$ cat config.mk
export PLATFORM = ihp-sg13g2
export DESIGN_NAME = modem_ctl_sequencer
export DESIGN_NICKNAME = d
export VERILOG_FILES = /design/src/rtl/modem_ctl_pkg.sv /design/src/rtl/tick_prescaler.sv /design/src/rtl/modem_ctl_sequencer.sv
export SDC_FILE = /design/constraint.sdc
export NUM_CORES = 1
export LEC_CHECK = 0
export BUFFER_PORTS_ARGS = -buffer_cell sg13g2_buf_4
export CAP_MARGIN = 20
export CORE_ASPECT_RATIO = 0.8
export CORE_MARGIN = 20
export CORE_UTILIZATION = 30
export DETAILED_ROUTE_END_ITERATION = 12
export PLACE_DENSITY = 0.56
export SYNTH_ARGS = -nofsm -noshare
export SYNTH_HDL_FRONTEND = slang
export SYNTH_SLANG_ARGS = --single-unit
$ cat constraint.sdc
create_clock -name CLK -period 2 [get_ports CLK]
set_clock_uncertainty 0.05 [all_clocks]
set_input_delay 0.2 -clock CLK [delete_from_list [all_inputs] [get_ports CLK]]
set_output_delay 0.2 -clock CLK [all_outputs]
set_load 0.02 [all_outputs]
$ cat src/rtl/modem_ctl_pkg.sv
// Shared types and defaults for the UART modem-control sequencer.
// State encodings match the debug LED decode on the board.
package modem_ctl_pkg;

    localparam int STATE_W = 3;
    localparam int HI_MARK_DEF = 12;
    localparam int LO_MARK_DEF = 4;

    typedef enum logic [STATE_W-1:0] {
        ST_IDLE     = 3'd0,
        ST_WAIT_DSR = 3'd1,
        ST_READY    = 3'd2,
        ST_ACTIVE   = 3'd3,
        ST_THROTTLE = 3'd4
    } state_e;

    function automatic int max3(input int a, input int b, input int c);
        int m;
        m = (a > b) ? a : b;
        return (m > c) ? m : c;
    endfunction

endpackage

$ cat src/rtl/tick_prescaler.sv
// Free-running prescaler; tick_o is the registered carry-out,
// high for one cycle every 2**W cycles.
module tick_prescaler #(
    parameter int W = 16
) (
    input  logic clk_i,
    input  logic rst_ni,
    output logic tick_o
);

    logic [W-1:0] cnt_q;
    logic         tick_q;

    always_ff @(posedge clk_i or negedge rst_ni) begin
        if (!rst_ni) begin
            cnt_q  <= '0;
            tick_q <= 1'b0;
        end else begin
            cnt_q  <= cnt_q + 1'b1;
            tick_q <= &cnt_q;
        end
    end

    assign tick_o = tick_q;

endmodule

$ cat src/rtl/modem_ctl_sequencer.sv
// Sequences DSR/CTS from debounced DTR/RTS and receive-buffer level,
// with all timing counted in prescaler TICKs.
module modem_ctl_sequencer
    import modem_ctl_pkg::*;
#(
    parameter int PRESCALE_W = 16,
    parameter int LEVEL_W    = 5,
    parameter int DEBOUNCE   = 4,
    parameter int DSR_DELAY  = 8,
    parameter int HOLDOFF    = 2,
    parameter int HI_MARK    = HI_MARK_DEF,
    parameter int LO_MARK    = LO_MARK_DEF
) (
    input  logic               CLK,
    input  logic               RESETN,
    input  logic               DTR,
    input  logic               RTS,
    input  logic [LEVEL_W-1:0] RX_LEVEL,
    output logic               DSR,
    output logic               CTS,
    output logic               TICK,
    output logic [STATE_W-1:0] STATE
);

    localparam int CNT_MAX = max3(DSR_DELAY, DEBOUNCE, HOLDOFF);
    localparam int CW      = $clog2(CNT_MAX + 1);

    localparam logic [CW-1:0]      DEB_LAST = CW'(DEBOUNCE - 1);
    localparam logic [CW-1:0]      DLY_LAST = CW'(DSR_DELAY - 1);
    localparam logic [CW-1:0]      HOLD_L   = CW'(HOLDOFF);
    localparam logic [LEVEL_W-1:0] HI_L     = LEVEL_W'(HI_MARK);
    localparam logic [LEVEL_W-1:0] LO_L     = LEVEL_W'(LO_MARK);

    logic tick;

    tick_prescaler #(
        .W(PRESCALE_W)
    ) u_presc (
        .clk_i (CLK),
        .rst_ni(RESETN),
        .tick_o(tick)
    );

    logic [1:0] pin;
    logic [1:0] db;

    assign pin = {RTS, DTR};

    for (genvar g = 0; g < 2; g++) begin : g_db
        logic          s1_q;
        logic          s2_q;
        logic          db_q;
        logic [CW-1:0] cnt_q;

        always_ff @(posedge CLK or negedge RESETN) begin
            if (!RESETN) begin
                s1_q  <= 1'b0;
                s2_q  <= 1'b0;
                db_q  <= 1'b0;
                cnt_q <= '0;
            end else begin
                s1_q <= pin[g];
                s2_q <= s1_q;
                // Any return to the accepted level restarts the count.
                if (s2_q == db_q) begin
                    cnt_q <= '0;
                end else if (tick) begin
                    if (cnt_q == DEB_LAST) begin
                        db_q  <= s2_q;
                        cnt_q <= '0;
                    end else begin
                        cnt_q <= cnt_q + 1'b1;
                    end
                end
            end
        end

        assign db[g] = db_q;
    end

    logic dtr_db;
    logic rts_db;

    assign dtr_db = db[0];
    assign rts_db = db[1];

    state_e        state_q, state_d;
    logic [CW-1:0] dly_q;
    logic [CW-1:0] hold_q;
    logic          dsr_q;
    logic          cts_q;

    always_comb begin
        state_d = state_q;
        case (state_q)
            ST_IDLE: begin
                if (dtr_db) state_d = ST_WAIT_DSR;
            end
            ST_WAIT_DSR: begin
                if (tick && dly_q == DLY_LAST) state_d = ST_READY;
            end
            ST_READY: begin
                if (rts_db && RX_LEVEL < HI_L) state_d = ST_ACTIVE;
            end
            ST_ACTIVE: begin
                if (RX_LEVEL >= HI_L) state_d = ST_THROTTLE;
                else if (!rts_db)     state_d = ST_READY;
            end
            ST_THROTTLE: begin
                if (!rts_db)
                    state_d = ST_READY;
                else if (hold_q >= HOLD_L && RX_LEVEL <= LO_L)
                    state_d = ST_ACTIVE;
            end
            default: state_d = ST_IDLE;
        endcase
        // Losing DTR beats every other transition.
        if (state_q != ST_IDLE && !dtr_db) state_d = ST_IDLE;
    end

    always_ff @(posedge CLK or negedge RESETN) begin
        if (!RESETN) begin
            state_q <= ST_IDLE;
            dly_q   <= '0;
            hold_q  <= '0;
            dsr_q   <= 1'b0;
            cts_q   <= 1'b0;
        end else begin
            state_q <= state_d;
            if (state_d != ST_WAIT_DSR)
                dly_q <= '0;
            else if (tick)
                dly_q <= dly_q + 1'b1;
            if (state_q != ST_THROTTLE || state_d != ST_THROTTLE)
                hold_q <= '0;
            else if (tick && hold_q != HOLD_L)
                hold_q <= hold_q + 1'b1;
            dsr_q <= (state_d == ST_READY) || (state_d == ST_ACTIVE) ||
                     (state_d == ST_THROTTLE);
            cts_q <= (state_d == ST_ACTIVE);
        end
    end

    assign DSR   = dsr_q;
    assign CTS   = cts_q;
    assign TICK  = tick;
    assign STATE = state_q;

endmodule

==> results of run 1 <==
[final cells by class]
| cell class | count | area (um2) |
|---|---|---|
| inverters | 7 | 38.1 |
| repair buffers | 25 | 301 |
| flip-flops and latches | 44 | 2160 |
| fillers | 678 | 6930 |
| clock buffers | 9 | 131 |
| clock inverters | 4 | 21.8 |
| multi-input cells | 115 | 1220 |
[synthesized netlist by cell type, drive strengths merged]
cell | n | share of area (%)
buf | 2 | 0.42
nand3b | 1 | 0.37
nand4 | 9 | 2.9
a21o | 2 | 0.74
nor3 | 4 | 1.1
o21ai | 6 | 1.6
nor2b | 3 | 0.79
nand2 | 11 | 2.3
nor2 | 22 | 4.7
mux2 | 1 | 0.53
nand3 | 10 | 2.6
nor4 | 1 | 0.63
nand2b | 3 | 0.79
and4 | 3 | 1.3
dfrbpq | 44 | 63
or3 | 1 | 0.37
xnor2 | 16 | 6.8
or2 | 1 | 0.32
inv | 7 | 1.1
xor2 | 14 | 5.9
and3 | 1 | 0.37
a21oi | 6 | 1.6
[power by group through the flow]
| stage | sequential, uW | clock [uW] | combinational, uW |
|---|---|---|---|
| finish | 1180 | 359 | 28.6 |
| global route | 1180 | 404 | 31.8 |
| CTS | 1180 | 374 | 29.6 |
| detailed placement | 1200 | 0 | 26.9 |
| global placement | 1200 | 0 | 27.4 |
| floorplan | 1200 | 0 | 3.09 |
[cell usage in the layout (no fill, tap or decap)]
cell type / instances
dfrbpq_1: 44
buf_4: 23
nor2_1: 22
xnor2_1: 16
xor2_1: 14
inv_1: 11
nand2_1: 11
nand3_1: 10
nand4_1: 9
buf_1: 9
a21oi_1: 6
o21ai_1: 6
nor3_1: 4
and4_1: 3
nor2b_1: 3
nand2b_1: 3
a21o_1: 2
dlygate4sd3_1: 2
nand3b_1: 1
or3_1: 1
nor4_2: 1
or2_2: 1
and3_1: 1
mux2_1: 1
[critical path, delay by kind of cell, from the launching register on]
kind	cells	cell delay, ns
xor gates and xnor gates	1	0.10
DFF	1	0.22
and+or+nand+nor	3	0.70
[timing repair]
action | in CTS | in global routing
hold buffers | 2 | 0
resized for setup | 0 | 0
hold endpoints to repair | 2 | 0
[logic make-up (layout without fill, tap and decap cells)]
family,after synthesis,after routing,share of synthesized area [%]
compound gates,14,14,3.92
mux,1,1,0.529
buf+inv,9,45,1.53
simple gates,70,70,18.5
xor+xnor,30,30,12.7
flops,44,44,62.9
[worst min path at each step]
stage / from / depth (start not counted) / endpoint / slack, ns
after CTS: RESETN / 1 / u_presc.cnt_q[2] / 0.10
after floorplan: g_db[0].s1_q / 0 / g_db[0].s2_q / 0.13
final: RESETN / 1 / u_presc.cnt_q[2] / 0.12
after detailed placement: g_db[0].s1_q / 0 / g_db[0].s2_q / 0.13
after global placement: g_db[0].s1_q / 0 / g_db[0].s2_q / 0.13
after global routing: RESETN / 1 / u_presc.cnt_q[2] / 0.09
[stage by stage]
stage                     std cells  worst slack, ns
after detailed placement        189            0.811
final                           204            0.816
after global placement          189            0.817
after floorplan                 168            0.936
after CTS                       204            0.803
after global routing            204            0.694
[layer usage]
metal / wire length (um) / vias up / global-route usage [%]
Metal2: 2020 / 508 / 6.39
Metal3: 2260 / 4 / 5.78
Metal5: 0 / - / 0
Metal4: 23 / 0 / 0
Metal1: - / 673 / -
[registers in the layout, indices dropped and copies added, names as in the netlist]
| name | cells |
|---|---|
| u_presc.tick_o | 1 |
| dtr_db | 1 |
| u_presc.cnt_q | 16 |
| STATE | 3 |
| g_db.s1_q | 2 |
| g_db.db_q | 1 |
| dly_q | 4 |
| g_db.cnt_q | 8 |
| hold_q | 4 |
| DSR | 1 |
| CTS | 1 |
| g_db.s2_q | 2 |
==> results.cfg, run 1 <==
[sta]
fmax_ghz = 0.845
min_period_over_period_pct = 59.2
rsz0062_at_grt = false
slew_violations = 0
setup_viol = 0
finalHoldViolations = 0
hold_ws_ns = 0.115
drv_fanout = 0
relSlewSlack_pct = 88.4
fin_crit_ns = 1.18
worstMarginPinSlew_ns = 0.291
tns_ns = 0

[grt]
grt_pass1_wl_um = 7110
overflow = 0
grt_usage_pct = 3.04
grt_max_degree = 9
grt_antenna_before_repair = 0
grt_pass1_vias = 1276

[detailed_routing]
drtPass1Iterations = 4
wl_per_cell_um = 21.1
drt-initial-drc-count = 48
antenna_left = 0
vias = 1185
wl_um = 4300
drc = 0
viasPerCell = 5.81

[clocking]
clk_latency_ns = 0.23
htree_levels = 3
clkTransAtPathRegs_ns = 0.05
cts_sinks = 44
cts_tree = built
cts_buffer_depth = 2
cts_buffers = 9
root_buffer = buf_4
postCtsSetupBuffers = 0

[synthesis]
syn_area_um2 = 3430
yosys_warnings = 1
yosysSeqAreaShare_pct = 62.9
synth.avg_cell_area_um2 = 20.4
syn_nets = 177
synthCells = 168
synthDistinctLibCells = 22
ys_ff_latch = 44

[floorplanning]
core_um2 = 10800
die-area_um2 = 21600
ioPinCount = 15
nWellTaps = 0
num_rows = 24
die_w_um = 160
start_util_pct = 31.8
die_h_um = 136

[power_and_ir_drop]
switchingPower_uw = 204
ir_drop_mv = 3.62
p_comb_share_pct = 1.8
pwr-share-clk_pct = 22.9
p_per_area_nw_per_um2 = 405
pwr-share-seq_pct = 75.3
internal_power_uw = 1360
swShare_pct = 13.0
leakagePower_uw = 0.451
power.total_uw = 1570

[worst_setup_path]
cp_data_required_time_ns = 2.06
crit_path_max_fanout = 5
setup.worst_path.start = u_presc.cnt_q[1]
rr_startpoint = u_presc.cnt_q[1]
cp-start-kind = flip-flop
r2r_end = u_presc.cnt_q[15]
path_class = flip-flop to flip-flop
crit_chain = nand4_1 -> nor4_2 -> nand3_1 -> xnor2_1
endpoint_kind = flip-flop
r2r_slack_ns = 0.82
r2r_cells = 4
max_stage_delay_ns = 0.28
crit_end = u_presc.cnt_q[15]
slowest_stage = nand4_1
worstPathArrival_ns = 1.25

[min_path]
min_path_type = input port to asynchronous set/reset pin

[placement]
placed_area_um2 = 3680
dpl.hpwl_um = 3160
gp_congestion = 0.533
place.port_buffers = 14

[finish]
fin_area_um2 = 3870
syn_to_final_growth_pct = 12.8
drive_above_1_share_pct = 12.3
utilization_pct = 35.8
num_antenna_cells = 0
layout.nets = 211

[job]
cap_viol_max_count = 0

[status]
status = complete, no violations
(Power assumes the default switching activity.)
==> run 2: changes to the inputs <==
--- a/config.mk
+++ b/config.mk
@@ -5,13 +5,14 @@
 export SDC_FILE = /design/constraint.sdc
 export NUM_CORES = 1
 export LEC_CHECK = 0
+export ABC_AREA = 1
 export BUFFER_PORTS_ARGS = -buffer_cell sg13g2_buf_4
 export CAP_MARGIN = 20
 export CORE_ASPECT_RATIO = 0.8
 export CORE_MARGIN = 20
 export CORE_UTILIZATION = 30
 export DETAILED_ROUTE_END_ITERATION = 12
-export PLACE_DENSITY = 0.56
+export PLACE_DENSITY = 0.57
 export SYNTH_ARGS = -nofsm -noshare
 export SYNTH_HDL_FRONTEND = slang
 export SYNTH_SLANG_ARGS = --single-unit
==> constraint.sdc (replaced) <==
create_clock -name CLK -period 1 [get_ports CLK]
set_clock_uncertainty 0.05 [all_clocks]
set_input_delay 0.1 -clock CLK [delete_from_list [all_inputs] [get_ports CLK]]
set_output_delay 0.1 -clock CLK [all_outputs]
set_load 0.02 [all_outputs]
==> results.cfg, run 2 <==
[clocking]
cts_buffer_depth = 2
cts_tree = built
htree_levels = 3
clk_latency_ns = 0.23
cts_buffers = 9
cts_sinks = 44
clkTransAtPathRegs_ns = 0.05
root_buffer = buf_4

[floorplanning]
ioPinCount = 15
core_um2 = 10800
die-area_um2 = 21700
die_w_um = 160
die_h_um = 136
start_util_pct = 31.8
num_rows = 24
nWellTaps = 0

[placement]
dp_slack_ns = -0.267
gp_congestion = 0.522
placed_area_um2 = 4150
place.port_buffers = 14
dpl.hpwl_um = 3660
dp.cells = 265

[finish]
drive_above_1_share_pct = 26.4
fin_cells = 296
top_register = u_presc.cnt_q
top_regs = u_presc.cnt_q (16), g_db.cnt_q (8)
layout.nets = 301
num_antenna_cells = 0
fin_area_um2 = 4560
largest_register_ff_count = 16
mostFrequentLayoutCell = buf_1
syn_to_final_growth_pct = 32.7
final_cell_mix = 68 x buf_1, 36 x dfrbpq_1, 26 x inv_1

[grt]
grt_usage_pct = 3.53
overflow = 0
grt_max_degree = 9
grt_pass1_vias = 1588
grt_pass1_wl_um = 8510
grt_antenna_before_repair = 0

[synthesis]
netlist.area_leader.share_pct = 62.8
yosysSeqAreaShare_pct = 62.8
synth_commonest_cells = 44 x dfrbpq_1, 29 x inv_1, 26 x nor2_1, 22 x nand2_1, 16 x nor3_1
synth.avg_cell_area_um2 = 17.9
synthTopCellsByArea = dfrbpq_1 63%, nor2_1 5.5%, nand2_1 4.6%
ys.flop_type = dfrbpq_1
syn_area_um2 = 3430
yosysMostFrequentCell = dfrbpq_1
ys_ff_latch = 44
yosys_warnings = 1
syn_nets = 201
synthCells = 192
synth_area_leader_cell = dfrbpq_1
synthDistinctLibCells = 20

[worst_setup_path]
rr_startpoint = u_presc.cnt_q[1]
r2r_slack_ns = -0.23
cp-start-kind = flip-flop
crit_path_max_fanout = 3
r2r_end = u_presc.cnt_q[15]
worstPathArrival_ns = 1.29
endpoint_kind = flip-flop
path_class = flip-flop to flip-flop
cp_data_required_time_ns = 1.06
r2r_cells = 10

[sta]
fmax_ghz = 0.812
setup_viol = 21
finalHoldViolations = 0
fin_crit_ns = 1.23
worstMarginPinSlew_ns = 0.217
relSlewSlack_pct = 91.3
slew_violations = 0
rsz0062_at_grt = true
min_period_over_period_pct = 123
drv_fanout = 0
hold_ws_ns = 0.0320
fin_ws_ns = -0.232

[detailed_routing]
viasPerCell = 5.02
drc = 0
wl_per_cell_um = 18.0
wl_um = 5340
antenna_left = 0
drt-initial-drc-count = 45
vias = 1486
drtPass1Iterations = 4

[status]
status = finished with violations
violations = setup timing

[min_path]
min_path_type = input port to asynchronous set/reset pin

[power_and_ir_drop]
leakagePower_uw = 0.413
p_per_area_nw_per_um2 = 743
ir_drop_mv = 5.08
power.total_uw = 3380

[job]
cap_viol_max_count = 0
run 2: cell types whose count changed in the layout (fill, tap and decap cells not counted), moves of 6 or more:
cell      before  now
buf_1          9   68
xnor2_1       16    9
dfrbpq_1      44   36
dfrbpq_2       0    8
nand4_1        9    2
buf_2          0    6
nor2_2         0   10
nor3_1         4   10
inv_1         11   26
xor2_1        14    4
nor3_2         0    9
inv_2          0    7
nand2_2        0   10
run 2: power breakdown:
part           internal (uW)  switching, uW
Combinational           89.1            115
Sequential              2400           9.37
Clock                    365            401
Total                   2860            525
run 2: critical path, cell delays in order (launching register included):
cell and delay, ns:
dfrbpq_2 0.19, nand2_2 0.06, nor3_2 0.08, nand4_1 0.16, nor3_2 0.11, nand4_1 0.10
buf_2 0.11, nor2_2 0.05, nand3_1 0.10, nand2_1 0.05, nand2_1 0.04
run 2: layer usage:
layer | wire [um] | vias up | GRT usage, % | share of wire (%)
Metal5 | 0 | - | 0 | 0
Metal4 | 43 | 0 | 0 | 0.81
Metal3 | 2450 | 13 | 6.33 | 46
Metal2 | 2840 | 617 | 7.97 | 53
Metal1 | - | 856 | - | -
run 2: cells by family (layout without fill, tap and decap cells):
kind of cell	count (synthesis)	after routing	synth area share [%]
AO/OA/AOI/OAI	16	16	4.38
XOR/XNOR	13	13	5.49
buffers and inverters	29	133	4.60
flip-flops	44	44	62.8
multiplexers	2	2	1.06
AND/OR/NAND/NOR	88	88	21.7
run 2: cell type report:
cell class              instances  area (um2)
fillers                       662        6240
flip-flops and latches         44        2170
inverters                      29         171
multi-input cells             119        1260
clock buffers                  11         145
repair buffers                 89         793
clock inverters                 4        21.8
run 2: repair_timing:
action,in CTS,in global routing
gates resized for setup,16,14
pin swaps,12,12
hold buffers,2,0
endpoints found under the setup margin,20,26
setup buffers,16,8
hold endpoints to repair,2,0
run 2: how the worst max path moves through the flow:
stage,cells past startpoint,to,startpoint,slack (ns)
detailed placement,10,u_presc.cnt_q[15],u_presc.cnt_q[1],-0.27
global route,10,u_presc.cnt_q[15],u_presc.cnt_q[1],-0.39
floorplan,8,u_presc.cnt_q[15],u_presc.cnt_q[1],-0.44
global placement,9,dly_q[0],hold_q[2],-0.20
finish,10,u_presc.cnt_q[15],u_presc.cnt_q[1],-0.23
CTS,10,u_presc.cnt_q[15],u_presc.cnt_q[1],-0.27
run 2: metrics by stage:
| stage | utilization, % | setup TNS, ns |
|---|---|---|
| 2_1_floorplan | - | -2.44 |
| 3_3_place_gp | 38.4 | -2.15 |
| 3_5_place_dp | 38.4 | -2.70 |
| 4_1_cts | 41.7 | -2.88 |
| 5_1_grt | 42.2 | -4.77 |
| 6_report | 42.2 | -2.63 |
==> run 3: changes to the inputs <==
--- a/config.mk
+++ b/config.mk
@@ -13,6 +13,7 @@
 export CORE_UTILIZATION = 30
 export DETAILED_ROUTE_END_ITERATION = 12
 export PLACE_DENSITY = 0.57
+export SETUP_SLACK_MARGIN = 0.15
 export SYNTH_ARGS = -nofsm -noshare
 export SYNTH_HDL_FRONTEND = slang
 export SYNTH_SLANG_ARGS = --single-unit
==> results.cfg, run 3 (same netlist as run 2, synthesis figures left out) <==
[floorplanning]
ioPinCount = 15
die_h_um = 136
die-area_um2 = 21700
num_rows = 24
nWellTaps = 0
die_w_um = 160
core_um2 = 10800
start_util_pct = 31.8

[finish]
fin_cells = 312
top_regs = u_presc.cnt_q (16), g_db.cnt_q (8)
top_register = u_presc.cnt_q
multi_input_area_um2 = 1300
mostFrequentLayoutCell = buf_1
syn_to_final_growth_pct = 38.4
drive_above_1_share_pct = 29.8
layout.nets = 319
n_fill_cell = 646
num_antenna_cells = 0
largest_register_ff_count = 16
register_area_um2 = 2170
final_cell_mix = 80 x buf_1, 34 x dfrbpq_1, 23 x inv_1, 23 x buf_4, 17 x nor2_1

[power_and_ir_drop]
swShare_pct = 15.4
p_comb_share_pct = 6.0
pwr-share-seq_pct = 72.1
pwr-share-clk_pct = 22.0
p_per_area_nw_per_um2 = 705
leakagePower_uw = 0.404
ir_drop_mv = 8.07
switchingPower_uw = 515
internal_power_uw = 2830

[sta]
rsz0062_at_grt = true
setup_viol = 26
min_period_over_period_pct = 133
finalHoldViolations = 0
hold_ws_ns = 0.153
relSlewSlack_pct = 90.7
slew_violations = 0
fin_crit_ns = 1.33
fmax_ghz = 0.751
worstMarginPinSlew_ns = 0.234
drv_fanout = 0
fin_ws_ns = -0.332

[detailed_routing]
drt-initial-drc-count = 67
viasPerCell = 5.04
wl_metal4_um = 30
drtPass1Iterations = 4
wl_um = 5700
drc = 0
wl_metal2_um = 3090
wl_metal3_um = 2590
vias = 1573
antenna_left = 0
wl_per_cell_um = 18.3

[status]
status = finished with violations
violations = setup timing

[clocking]
cts_buffers = 9
clkTransAtPathRegs_ns = 0.04
cts_buffer_depth = 2
htree_levels = 3
cts_tree = built
root_buffer = buf_4
cts_sinks = 44
clk_latency_ns = 0.23

[worst_setup_path]
cp_data_required_time_ns = 1.05
cp-start-kind = flip-flop
r2r_cells = 9
crit_path_max_fanout = 3
worstPathArrival_ns = 1.39
endpoint_kind = flip-flop
path_class = flip-flop to flip-flop

[placement]
dp.cells = 256
dpl.hpwl_um = 3770
dp_slack_ns = -0.284
gp_congestion = 0.521
place.port_buffers = 14

[grt]
grt_pass1_vias = 1656
overflow = 0
grt_pass1_wl_um = 9180
grt_usage_pct = 3.80
grt_antenna_before_repair = 0
grt_max_degree = 9

[min_path]
holdPathStages = 0
min_path_type = flip-flop to flip-flop

[job]
cap_viol_max_count = 0
==> run 3: changes by cell type in the layout (fill, tap and decap cells not counted), sizes merged <==
cell and change:
buf +15, dlygate4sd3 +1
==> run 3: final cells by class <==
| cell class | instances | area share [%] |
|---|---|---|
| Multi-Input combinational cell | 119 | 27.3 |
| Inverter | 29 | 4.01 |
| Clock buffer | 9 | 2.75 |
| Sequential cell | 44 | 45.7 |
| Clock inverter | 4 | 0.458 |
| Timing Repair Buffer | 107 | 19.7 |
==> run 3: power groups by stage <==
stage | sequential [uW] | combinational, uW | clock (uW)
2_1_floorplan | 2460 | 63.2 | 0
3_3_place_gp | 2450 | 190 | 0
3_5_place_dp | 2440 | 191 | 0
4_1_cts | 2410 | 200 | 759
5_1_grt | 2410 | 224 | 829
6_report | 2410 | 199 | 736
==> run 3: stage by stage <==
step           TNS [ns]  util [%]  total power [uW]  cell area, um2
2_1_floorplan     -2.49         -              2530            3560
3_3_place_gp      -2.03      38.3              2640            4140
3_5_place_dp      -2.89      38.3              2640            4140
4_1_cts           -4.28      42.9              3370            4630
5_1_grt           -8.20      44.0              3460            4750
6_report          -5.60      44.0              3350            4750
==> run 3: path summary, 6_finish.rpt <==
path,start,end,slack (ns)
min in group asynchronous,RESETN,dtr_db,0.39
setup / recovery,u_presc.cnt_q[1],u_presc.tick_o,-0.33
setup reg to reg,u_presc.cnt_q[1],u_presc.tick_o,-0.33
max in group asynchronous,RESETN,DSR,0.21
hold reg to reg,g_db[1].s1_q,g_db[1].s2_q,0.15
hold / removal,g_db[1].s1_q,g_db[1].s2_q,0.15
==> run 3: timing repair <==
action                                 4_1_cts  5_1_grt
pin swaps                                   14       15
endpoints found under the hold margin        2        1
gates resized for setup                     15       17
setup endpoints to repair                   29       33
hold buffers                                 2        1
setup buffers                               34        6
==> run 3: layer usage <==
metal	part of all wire, %	track usage (%)	up-vias
Metal5	0	0	-
Metal4	0.53	0.0438	0
Metal3	45	6.73	8
Metal2	54	8.69	675
Metal1	-	-	890
==> run 3: worst max-delay path, stage by stage, from the launching register on <==
cell	delay [ns]
dfrbpq_2	0.19
nand2_2	0.06
nor3_2	0.08
nand4_1	0.19
nor3_2	0.15
nand4_1	0.13
buf_2	0.12
nor2_2	0.06
nand3_1	0.10
nor2_1	0.09
